### config.mk
export PLATFORM = asap7
export DESIGN_NAME = demux_1ton_sipo
export DESIGN_NICKNAME = d
export VERILOG_FILES = /design/src/rtl/demux_1ton_sipo.sv
export SDC_FILE = /design/constraint.sdc
export NUM_CORES = 1
export LEC_CHECK = 0
export BUFFER_PORTS_ARGS = -buffer_cell BUFx3_ASAP7_75t_R
export CORE_MARGIN = 1
export CORE_UTILIZATION = 36
export CORNER = WC
export CTS_CLUSTER_SIZE = 12
export DETAILED_ROUTE_END_ITERATION = 6
export SLEW_MARGIN = 20
export SYNTH_ARGS = -nofsm -noshare
export SYNTH_HDL_FRONTEND = slang
export SYNTH_SLANG_ARGS = --single-unit
### constraint.sdc
# times in ps, capacitances in fF
create_clock -name clk -period 430 [get_ports clk]
set_input_delay 43 -clock clk [delete_from_list [all_inputs] [get_ports clk]]
set_output_delay 43 -clock clk [all_outputs]
set_load 2 [all_outputs]
### src/rtl/demux_1ton_sipo.sv
// Serial-in, parallel-out 1-to-N demultiplexer: steers accepted bits into out[sel]
// and presents the completed word with a valid/ready handshake.
module demux_1ton_sipo #(
    parameter  int unsigned N = 8,
    localparam int unsigned M = $clog2(N)
) (
    input  logic         clk,
    input  logic         rst_n,
    input  logic         in,
    input  logic         in_valid,
    input  logic         start,
    input  logic         out_ready,
    output logic [N-1:0] out,
    output logic         out_valid,
    output logic [M-1:0] sel,
    output logic         busy
);

    typedef enum logic [1:0] {
        IDLE = 2'd0,
        FILL = 2'd1,
        DONE = 2'd2
    } state_t;

    localparam logic [M-1:0] SEL_LAST = M'(N - 1);

    state_t         state_q;
    state_t         state_d;
    logic [N-1:0]   out_d;
    logic [M-1:0]   sel_d;
    logic           out_valid_d;
    logic           busy_d;

    // State and registered outputs
    always_ff @(posedge clk or negedge rst_n) begin
        if (!rst_n) begin
            state_q   <= IDLE;
            out       <= '0;
            out_valid <= 1'b0;
            sel       <= '0;
            busy      <= 1'b0;
        end else begin
            state_q   <= state_d;
            out       <= out_d;
            out_valid <= out_valid_d;
            sel       <= sel_d;
            busy      <= busy_d;
        end
    end

    // Next-state logic
    always_comb begin
        state_d = state_q;
        case (state_q)
            IDLE: begin
                if (start) state_d = FILL;
            end
            FILL: begin
                if (!start && in_valid && (sel == SEL_LAST)) state_d = DONE;
            end
            DONE: begin
                if (out_ready) state_d = start ? FILL : IDLE;
            end
            default: state_d = IDLE;
        endcase
    end

    // Next values of the registered outputs
    always_comb begin
        out_d       = out;
        sel_d       = sel;
        out_valid_d = out_valid;
        case (state_q)
            IDLE: begin
                if (start) begin
                    out_d = '0;
                    sel_d = '0;
                end
            end
            FILL: begin
                if (start) begin
                    // restart drops this cycle's bit along with the partial word
                    out_d = '0;
                    sel_d = '0;
                end else if (in_valid) begin
                    out_d[sel] = in;
                    if (sel == SEL_LAST) begin
                        sel_d       = '0;
                        out_valid_d = 1'b1;
                    end else begin
                        sel_d = sel + M'(1);
                    end
                end
            end
            DONE: begin
                if (out_ready) begin
                    out_valid_d = 1'b0;
                    if (start) begin
                        out_d = '0;
                        sel_d = '0;
                    end
                end
            end
            default: begin
                out_d       = '0;
                sel_d       = '0;
                out_valid_d = 1'b0;
            end
        endcase
        busy_d = (state_d == FILL);
    end

endmodule

== Word level (Yosys, flattened, before mapping) ==
Cells that the tools add are included.
Word-level totals
  register bits: 15
  input bits: 6
  output and inout bits: 13
  word-level logic and storage cells: 49
Cells by class
  add/sub/neg operators: 1
  $lt $le $gt $ge: 2
  equality and inequality tests: 9
  mux-type cells: 24
  bitwise operators: 1
  reductions and logical operators: 7
Operators with widths (number)
  two-way mux 8 bit: 4
  one-hot mux 8 bit (3 select lines): 1
  two-way mux 3 bit: 5
  one-hot mux 3 bit (3 select lines): 1
  bitwise mux 8 bit: 1
  inequality test 2 bit (second input constant): 4
  two-way mux 1 bit: 6
  two-way mux 2 bit: 3
  one-hot mux 2 bit (3 select lines): 1
  AND reduction 5 bit: 1
  == test 2 x 1 -> 1 bit (second input constant): 2
  less-than comparator 3 x 4 -> 1 bit (second input constant): 1
  adder 3 x 1 -> 3 bit (second input constant): 1
  demux 1 bit (select 3 bit): 1
  == test 3 bit (second input constant): 1
  >= comparator 3 x 1 -> 1 bit (second input constant): 1
  logical AND 1 bit: 3
  inequality test 3 bit (second input constant): 1
  one-hot mux 1 bit (3 select lines): 1
  == test 2 bit (second input constant): 1
  logical NOT 2 bit: 1
  AND reduction 2 bit: 1
  logical NOT 1 bit: 1
  NOT 1 bit: 1

== Depth between registers and ports, before layout ==
Gate-level depths: netlist of run 1.
  depth in word-level cells: 8
  mapped depth: 6
  mapped depth without buffers: 4

== Worst setup path after synthesis of run 1 ==
OpenSTA, ideal clock, no wires.
  kind: flip-flop to flip-flop
  start point: register state_q[1]
  end point: register out[0]
  arrival: 318.7 ps
  data required time: 397.0 ps
  path slack: 78.3 ps
  cell stages (with the launch flop): 7
  buffers on the path: 2
  clock period less this slack: 351.7 ps
  cell sequence: DFFASRHQNx1 -> OAI21x1 -> AO32x1 -> BUFx6f -> AO21x1 -> AO32x1 -> BUFx3
Between the ends
  word-level cells in the longest chain between the ends: 3
  elaborated cells on any way between the ends: 7
Ends and longest elaborated chain
  start, declared: line 27  | state_t state_q;
  start signal, assigned: line 43  | state_q <= state_d;
  == test 2 x 1 -> 1 bit or == test 2 bit (tied branches): line 73  | case (state_q)
  inequality test 3 bit (no line) or inequality test 2 bit (tied branches)
  AND reduction 2 bit (no line)
  end signal, assigned: line 44  | out <= out_d;
  end, declared: line 13  | output logic [N-1:0] out,
Parallel ways exist; a longest one is shown, timed or not.
A chain may end at the register's enable or synchronous reset.

== Worst setup path after layout of run 1 ==
  start point: register state_q[1]
  end point: register out[4]
The elaborated chain is that of the path after synthesis.

==> results of run 1 <==
## stage by stage
step           area [sq um]  total power (uW)  hold WS [ps]  utilization (%)  instances
2_1_floorplan          12.9              78.4          14.8                -        105
3_3_place_gp           14.4              82.8          49.6             44.0        154
3_5_place_dp           14.4              83.0          49.2             44.0        154
4_1_cts                14.8              98.0          11.0             45.1        159
5_1_grt                14.8               102          9.88             45.1        159
6_report               14.8              97.5          13.1             45.1        159
## cell type report
class	count	share of cell area (%)
clock buffer	3	1.48
tap	42	8.29
timing repair buffer	20	11.6
tie	14	4.15
inverter	19	6.12
sequential	14	35.9
multi-input combinational	47	32.4
## path summary, 6_finish.rpt
kind / startpoint / end / slack (ps) / cells past startpoint
max reg2reg: state_q[1] / out[4] / 60 / 4
min reg2reg: out_valid / out_valid / 83 / 1
min in group asynchronous: rst_n / out[0] / 25 / 3
max in group asynchronous: rst_n / out[7] / 372 / 3
max: state_q[1] / out[4] / 60 / 4
min: out_ready / state_q[1] / 13 / 3
## layout by cell type, fill, tap and decap left out
cell type / Yosys / final
BUFx3: 5 / 18
INVx1: 15 / 15
DFFASRHQNx1: 14 / 14
TIEHIx1: 1 / 14
AO21x1: 13 / 13
OR3x1: 7 / 7
AO32x1: 7 / 7
BUFx2: 1 / 5
INVx2: 3 / 3
NAND2x1: 3 / 3
OAI21x1: 2 / 2
NOR2x1: 2 / 2
AND4x1: 2 / 2
AND3x1: 2 / 2
OA21x2: 2 / 2
INVx3: 1 / 1
AND3x4: 1 / 1
AND4x2: 1 / 1
AO22x1: 1 / 1
AND2x2: 1 / 1
OA211x2: 1 / 1
AO221x2: 1 / 1
OAI22x1: 1 / 1
## kinds of logic (layout without fill, tap and decap cells)
logic type	Yosys count	count (layout)	share of synthesized area (%)
flops	14	14	43.1
simple gates	19	19	14.9
buf+inv	30	42	17.7
other cells	1	14	0.355
compound gates	28	28	23.9
## state kept, by name, summed over array words and instances (netlist names)
register and flops:
out 8, sel 3, busy 1, out_valid 1, state_q 1
## layer usage
| layer | wire length [um] | up-vias | track usage [%] |
|---|---|---|---|
| M2 | 86 | 479 | 10.7 |
| M3 | 106 | 56 | 9.41 |
| M5 | 16 | 0 | 2.59 |
| M1 | - | 344 | - |
| M7 | 0 | - | 0 |
| M6 | 0 | 0 | 0 |
| M4 | 20 | 18 | 1.81 |
## critical path, delay by kind of cell, from the launching register on
kind               cells  cell delay, ps
AOI/OAI and AO/OA      4             212
DFF                    1             129
## report_power, final
part	internal, uW	leakage [uW]	switching, uW
Combinational	22.6	0.122	23.9
Clock	5.61	0.00283	9.07
Sequential	27.7	0.0281	8.42
Total	55.9	0.153	41.4
## repair_timing
action	4_1_cts	5_1_grt
setup buffers	0	0
hold buffers	2	0
hold endpoints to repair	14	0
==> reports/metrics.yaml, run 1 <==
logic_synthesis:
  yosysTopAreaCell: "DFFASRHQNx1"
  synth_ff_type: "DFFASRHQNx1"
  yosysWarnings: 1
  seq_area_frac_synth_pct: 43.1
  synthTopCellsByArea: "DFFASRHQNx1 43%, AO21x1 9.2%, AO32x1 6.6%"
  yosysMostFrequentCell: "INVx1"
  synth.avg_cell_area_sq_um: 0.134
  syn-cell-area_sq_um: 12.3
  async_flop_share_pct: 100
  synth_top_area_share_pct: 43.1
  synth.distinct_cells: 25
  synth_cells: 92
  ys_seq_elements: 14
  yosys-top-cells-count: "15 x INVx1, 14 x DFFASRHQNx1, 13 x AO21x1, 7 x AO32x1, 7 x OR3x1"
worst_setup_path:
  path_class: "flop to flop"
  cp.arrival_ps: 404
  cp_slowest_stage_delay_ps: 129
  crit_path_start_kind: "flop"
  cpMaxStageDelayCell: "DFFASRHQNx1"
  cp_cell_sequence: "OAI21x1 > AO32x1 > AO21x1 > AO32x1"
  required_ps: 464
  crit_path_end_kind: "flop"
  cp_max_fo: 11
  path_common_cell: "AO32x1"
die:
  num_rows: 21
  fp.dieW_um: 7.85
  core_region_area_sq_um: 32.8
  num_io_pins: 19
  die-area_sq_um: 61.6
  die_y_um: 7.85
  floorplan.initialDensity_pct: 37.6
outcome:
  outcome: "finished clean"
global_route:
  grt_pass1_wl_um: 373
  overflow: 0
  grt_max_degree: 16
  grt_pass1_vias: 834
  track_usage_pct: 4.95
clock_tree:
  clock_path_buffers: 2
  cts_sinks: 14
  ctsResizeCount: 0
  tritoncts: "done"
  numCtsBuffers: 3
  cts.reportedPaths.clkPinSlew_ps: 36
  htree_num_levels: 1
  root_buffer: "BUFx2"
  clk_latency_ps: 61
sta:
  min_period_ps: 370
  tns_ps: 0
  maxSlewHeadroom_pct: 53.4
  finalSetupViolCount: 0
  worst_slew_pin_slew_ps: 149
  final_max_slew_viol_count: 0
  fmax_ghz: 2.70
  grt_setup_unrepaired: "false"
  finalHoldViolCount: 0
  worst_slack_ps: 60.0
  fin_crit_sh_pct: 86.0
  finalClockSkew_ps: 4.69
routing:
  detail_route.vias_per_cell: 5.64
  vias: 897
  drcViolationCount: 0
  wirelength_um: 230
  drtIter0Drc: 57
  wl_per_cell_um: 1.45
  dr.pass1.iters: 2
  ant_nets: 0
power:
  power.density_nw_per_um2: 6600
  ir_worst_vdd_uv: 4100
  leakage_uw: 0.153
placement:
  preCtsSetupSlack_ps: 65.8
  io_buffers: 18
  hpwl_um: 165
  gp_congestion: 0.491
final_layout:
  multi_input_area_sq_um: 4.78
  n_fill_cell: 186
  drive_gt1_share_pct: 29.1
  area_growth_pct: 20.0
  seqCellArea_sq_um: 5.31
  n_antenna_cell: 0
  fin_nets: 125
hold_path:
  hold_class: "input pin to flop"
flow_run:
  cap_violations: 0
Note: power is estimated with default switching activity, not from simulation.
==> run 2, diff against run 1 <==
RECOVER_POWER = 100   (was default)
==> reports/metrics.yaml, run 2 (synthesized netlist as in run 1, its figures left out) <==
outcome:
  outcome: "finished clean"  # unchanged
routing:
  drtIter0Drc: 62  # was 57
  wirelength_um: 230  # unchanged
  drcViolationCount: 0  # unchanged
  dr.pass1.iters: 2  # unchanged
  ant_nets: 0  # unchanged
  wl_per_cell_um: 1.45  # unchanged
  detail_route.vias_per_cell: 5.64  # unchanged
  vias: 897  # unchanged
worst_setup_path:
  cp_cell_sequence: "OAI21x1 > AO32x1 > AO21x1 > AO32x1"  # unchanged
  cp_max_fo: 11  # unchanged
  path_delay_family: "compound AO/OA/AOI/OAI gates"  # unchanged
  required_ps: 466  # was 464 ps
  reg2reg_depth: 4  # unchanged
  crit_path_end_kind: "flop"  # unchanged
  crit_path_start_kind: "flop"  # unchanged
  worstReg2RegStart: "state_q[1]"  # unchanged
  path_class: "flop to flop"  # unchanged
  cpMaxStageDelayCell: "DFFASRHQNx1"  # unchanged
  rrSetupSlack_ps: 61  # was 60 ps
  cp.arrival_ps: 405  # was 404 ps
  rr_endpoint: "out[4]"  # unchanged
  cp_slowest_stage_delay_ps: 129  # about the same
  crit_buf_inv: 0  # unchanged
  path_common_cell: "AO32x1"  # unchanged
placement:
  place_area_sq_um: 14.4  # unchanged
  io_buffers: 18  # unchanged
  hpwl_um: 165  # unchanged
  gp_congestion: 0.491  # unchanged
  dpl.cell_count: 154  # unchanged
sta:
  tns_ps: 0  # unchanged
  fin_crit_sh_pct: 85.9  # was 86.0%
  worst_slew_pin_slew_ps: 150  # was 149 ps
  maxSlewHeadroom_pct: 53.0  # was 53.4%
  final_max_slew_viol_count: 0  # unchanged
  grt_setup_unrepaired: "false"  # unchanged
  min_period_ps: 369  # was 370 ps
  finalClockSkew_ps: 5.55  # was 4.69 ps
  holdWs_ps: 13.0  # was 13.1 ps
  finalHoldViolCount: 0  # unchanged
  fmax_ghz: 2.71  # was 2.70 GHz
  finalSetupViolCount: 0  # unchanged
clock_tree:
  clk_latency_ps: 62  # was 61 ps
  root_buffer: "BUFx2"  # unchanged
  cts_sinks: 14  # unchanged
  hold_buffers: 2  # unchanged
  numCtsBuffers: 3  # unchanged
  ctsResizeCount: 0  # unchanged
  clock_path_buffers: 2  # unchanged
  tritoncts: "done"  # unchanged
  cts.reportedPaths.clkPinSlew_ps: 36  # about the same
  htree_num_levels: 1  # unchanged
  cts_post_setup_buffers_inserted: 0  # unchanged
final_layout:
  fin_nets: 125  # unchanged
  layout_common_cells: "18 x INVx1, 15 x BUFx2, 14 x DFFASRHQNx1, 14 x TIEHIx1, 13 x AO21x1"  # was 18 x BUFx3, 15 x INVx1, 14 x DFFASRHQNx1, 14 x TIEHIx1, 13 x AO21x1
  fin_cells: 159  # unchanged
  drive_gt1_share_pct: 26.5  # was 29.1%
  layout_commonest_cell: "INVx1"  # was BUFx3
  fin_area_sq_um: 14.6  # was 14.8 sq um
  largest_register_ffs: 8  # unchanged
  regMostFlops: "out"  # unchanged
  largestRegisters: "out: 8 flops, sel: 3 flops"  # unchanged
  area_growth_pct: 18.4  # was 20.0%
  n_antenna_cell: 0  # unchanged
hold_path:
  hold_class: "input pin to flop"  # unchanged
  min_from: "out_ready"  # unchanged
  min_path_cells: 3  # unchanged
  whs_endpoint: "state_q[1]"  # unchanged
power:
  ir_worst_vdd_uv: 4110  # was 4100 uV
  leakage_uw: 0.141  # was 0.153 uW
  power.density_nw_per_um2: 6600  # about the same
global_route:
  m3_usage_pct: 9.41  # unchanged
  grt_pass1_wl_um: 373  # unchanged
  grt_pass1_vias: 834  # unchanged
  m2_usage_pct: 10.7  # unchanged
  grt_max_degree: 16  # unchanged
  grt_util_m4_pct: 1.81  # unchanged
  overflow: 0  # unchanged
  track_usage_pct: 4.95  # unchanged
  top_usage_layer: "M2"  # unchanged
die:
  core_region_area_sq_um: 32.8  # unchanged
  fp.dieW_um: 7.85  # unchanged
  floorplan.initialDensity_pct: 37.6  # unchanged
  die_y_um: 7.85  # unchanged
  num_rows: 21  # unchanged
  die-area_sq_um: 61.6  # unchanged
  num_io_pins: 19  # unchanged
flow_run:
  cap_violations: 0  # unchanged
## run 2: changes by cell type in the layout (fill, tap and decap cells not counted)
cell / before / now
INVx3: 1 / 0
INVx2: 3 / 1
BUFx2: 5 / 15
BUFx3: 18 / 8
INVx1: 15 / 18
## run 2: routing by layer
layer / wire (um) / vias up / part of all wire, %
M7: 0 / - / 0
M1: - / 344 / -
M2: 84 / 475 / 37
M6: 0 / 0 / 0
M3: 110 / 60 / 48
M5: 15 / 0 / 6.5
M4: 21 / 18 / 9.1
## run 2: worst max-delay path by stage
| stage | start | endpoint | slack [ps] | cells after the start |
|---|---|---|---|---|
| after floorplan | state_q[1] | out[0] | 78 | 6 |
| after global placement | state_q[1] | out[6] | 73 | 4 |
| after detailed placement | state_q[1] | out[6] | 66 | 4 |
| after CTS | state_q[1] | out[4] | 64 | 4 |
| after global routing | sel[1] | sel[1] | 47 | 2 |
| final | state_q[1] | out[4] | 61 | 4 |
## run 2: area by class of cell
| class | count | area, sq um |
|---|---|---|
| Timing Repair Buffer | 20 | 1.57 |
| Tap cell | 42 | 1.22 |
| Multi-Input combinational cell | 47 | 4.78 |
| Inverter | 19 | 0.846 |
| Fill cell | 185 | 18.2 |
| Clock buffer | 3 | 0.219 |
| Tie cell | 14 | 0.612 |
| Sequential cell | 14 | 5.31 |
## run 2: through the flow
stage	worst slack, ps	power [uW]	util, %
after floorplan	78.3	78.4	-
after detailed placement	65.8	83.0	44.0
after global placement	72.7	82.8	44.0
after CTS	63.7	98.0	45.1
after global routing	47.3	100	44.5
final	60.7	96.1	44.5
## run 2: worst register-to-register path, stage by stage (launching register included)
cell and delay, ps:
DFFASRHQNx1 129, OAI21x1 41, AO32x1 93, AO21x1 44, AO32x1 37
## run 2: report_power, final
group / leakage, uW / switching, uW / internal [uW]
logic: 0.111 / 24.0 / 21.6
registers: 0.0281 / 7.87 / 27.7
clock network: 0.00283 / 9.31 / 5.62
total: 0.141 / 41.1 / 54.9
==> run 3, diff against run 2 <==
CORE_MARGIN = 2.5   (was 1)
GPL_TIMING_DRIVEN = 0   (was default)
==> reports/metrics.yaml, run 3 (synthesized netlist as in run 1, its figures left out) <==
final_layout:
  fin_area_sq_um: 15.4  # was 14.6 sq um
  fin_nets: 136  # was 125
  n_antenna_cell: 0  # unchanged
  layout_commonest_cell: "BUFx2"  # was INVx1
  fin_cells: 168  # was 159
  largest_register_ffs: 8  # unchanged
  layout_common_cells: "23 x BUFx2, 18 x INVx1, 14 x DFFASRHQNx1, 14 x TIEHIx1, 13 x AO21x1"  # was 18 x INVx1, 15 x BUFx2, 14 x DFFASRHQNx1, 14 x TIEHIx1, 13 x AO21x1
  drive_gt1_share_pct: 31.3  # was 26.5%
  regMostFlops: "out"  # unchanged
  largestRegisters: "out: 8 flops, sel: 3 flops"  # unchanged
  area_growth_pct: 25.1  # was 18.4%
power:
  power_frac_clock_pct: 14.5  # was 15.5%
  p_int_uw: 59.8  # was 54.9 uW
  leakage_uw: 0.165  # was 0.141 uW
  netSwitchingFraction_pct: 41.1  # was 42.8%
  power.density_nw_per_um2: 6600  # about the same
  ir_worst_vdd_uv: 3410  # was 4110 uV
  pwr-share-comb_pct: 56.0  # was 47.5%
  seqPwrFrac_pct: 29.6  # was 37.0%
  p_sw_uw: 41.8  # was 41.1 uW
placement:
  preCtsSetupSlack_ps: 60.2  # was 65.8 ps
  dpl.cell_count: 163  # was 154
  gp_congestion: 0.484  # was 0.491
  hpwl_um: 206  # was 165 um
  place_area_sq_um: 15.6  # was 14.4 sq um
  io_buffers: 18  # unchanged
sta:
  final_max_slew_viol_count: 0  # unchanged
  worst_slack_ps: 40.5  # was 60.7 ps
  grt_setup_unrepaired: "false"  # unchanged
  min_period_ps: 389  # was 369 ps
  finalSetupViolCount: 0  # unchanged
  fin_crit_sh_pct: 90.6  # was 85.9%
  tns_ps: 0  # unchanged
  finalClockSkew_ps: 3.85  # was 5.55 ps
  maxSlewHeadroom_pct: 67.9  # was 53.0%
  fmax_ghz: 2.57  # was 2.71 GHz
  worst_slew_pin_slew_ps: 103  # was 150 ps
  finalHoldViolCount: 0  # unchanged
routing:
  wl_per_cell_um: 1.59  # was 1.45 um
  drtIter0Drc: 15  # was 62
  vias: 949  # was 897
  wirelength_um: 267  # was 230 um
  drcViolationCount: 0  # unchanged
  dr.pass1.iters: 4  # was 2
  detail_route.vias_per_cell: 5.65  # was 5.64
  ant_nets: 0  # unchanged
worst_setup_path:
  cpMaxStageDelayCell: "DFFASRHQNx1"  # unchanged
  required_ps: 464  # was 466 ps
  crit_start: "busy"  # was state_q[1]
  crit_path_start_kind: "flop"  # unchanged
  worstReg2RegStart: "busy"  # was state_q[1]
  reg2reg_depth: 5  # was 4
  rrSetupSlack_ps: 41  # was 61 ps
  crit_path_end_kind: "flop"  # unchanged
  cp_max_fo: 6  # was 11
  rr_endpoint: "out[2]"  # was out[4]
  cp_cell_sequence: "INVx1 > AND3x1 > AND4x1 > AO32x1 > BUFx2"  # was OAI21x1 > AO32x1 > AO21x1 > AO32x1
  path_class: "flop to flop"  # unchanged
  cp.arrival_ps: 424  # was 405 ps
  worstSetupEndpoint: "out[2]"  # was out[4]
  cp_slowest_stage_delay_ps: 100  # was 129 ps
die:
  floorplan.initialDensity_pct: 39.4  # was 37.6%
  core_region_area_sq_um: 31.2  # was 32.8 sq um
  fp.dieW_um: 10.8  # was 7.85 um
  die_y_um: 10.8  # was 7.85 um
  die-area_sq_um: 118  # was 61.6 sq um
  num_io_pins: 19  # unchanged
  num_rows: 20  # was 21
global_route:
  grt_pass1_wl_um: 425  # was 373 um
  grt_max_degree: 15  # was 16
  track_usage_pct: 2.76  # was 4.95%
  grt_pass1_vias: 854  # was 834
  overflow: 0  # unchanged
clock_tree:
  root_buffer: "BUFx2"  # unchanged
  numCtsBuffers: 3  # unchanged
  clock_path_buffers: 2  # unchanged
  cts.reportedPaths.clkPinSlew_ps: 37  # was 36 ps
  clk_latency_ps: 61  # was 62 ps
  ctsResizeCount: 0  # unchanged
  htree_num_levels: 1  # unchanged
  tritoncts: "done"  # unchanged
  cts_sinks: 14  # unchanged
flow_run:
  cap_violations: 0  # unchanged
outcome:
  outcome: "finished clean"  # unchanged
hold_path:
  hold_class: "input pin to flop"  # unchanged
## run 3: cell type report
class / count / area (sq um)
fillers: 181 / 15.8
flip-flops and latches: 14 / 5.31
multi-input cells: 47 / 4.65
repair buffers: 20 / 1.57
well taps: 40 / 1.17
plain buffers: 11 / 1.02
inverters: 19 / 0.846
tie cells: 14 / 0.612
clock buffers: 3 / 0.219
## run 3: power groups by stage
stage / Clock (uW) / Combinational (uW) / Sequential (uW)
4_1_cts: 15.2 / 61.3 / 31.0
3_3_place_gp: 0 / 60.5 / 31.5
3_5_place_dp: 0 / 60.9 / 31.6
5_1_grt: 16.1 / 60.3 / 30.3
2_1_floorplan: 0 / 47.1 / 31.3
6_report: 14.7 / 56.9 / 30.1
## run 3: stage by stage
stage          util (%)  hold WS, ps  total power (uW)
6_report           49.3         10.5               102
5_1_grt            49.3         8.79               107
4_1_cts            51.2         9.07               108
3_5_place_dp       50.0         50.7              92.5
3_3_place_gp       50.0         50.2              92.1
2_1_floorplan         -         14.8              78.4
## run 3: how the worst min path moves through the flow
stage,cells past startpoint,slack [ps],to,start
floorplan,0,15,busy,rst_n
global placement,1,50,busy,rst_n
detailed placement,1,51,busy,rst_n
CTS,3,9,state_q[1],out_ready
global route,3,9,state_q[1],out_ready
finish,3,10,state_q[1],out_ready
## run 3: routing by layer
layer	track usage (%)	share of wire, %	routed length [um]
M7	0	0	0
M6	0	0	0
M5	1.49	6.0	16
M4	1.76	12	32
M3	4.66	44	117
M2	5.79	38	101
## run 3: what timing repair did
item / in CTS / in global routing
hold endpoints to repair: 14 / 0
setup buffers: 0 / 0
hold buffers: 2 / 0
## run 3: critical path: cells and delay by family, from the launching register on
family                 cells  cell delay (ps)
buffers and inverters      2               76
AOI/OAI and AO/OA          1               41
and+or+nand+nor            2              144
DFF                        1              100
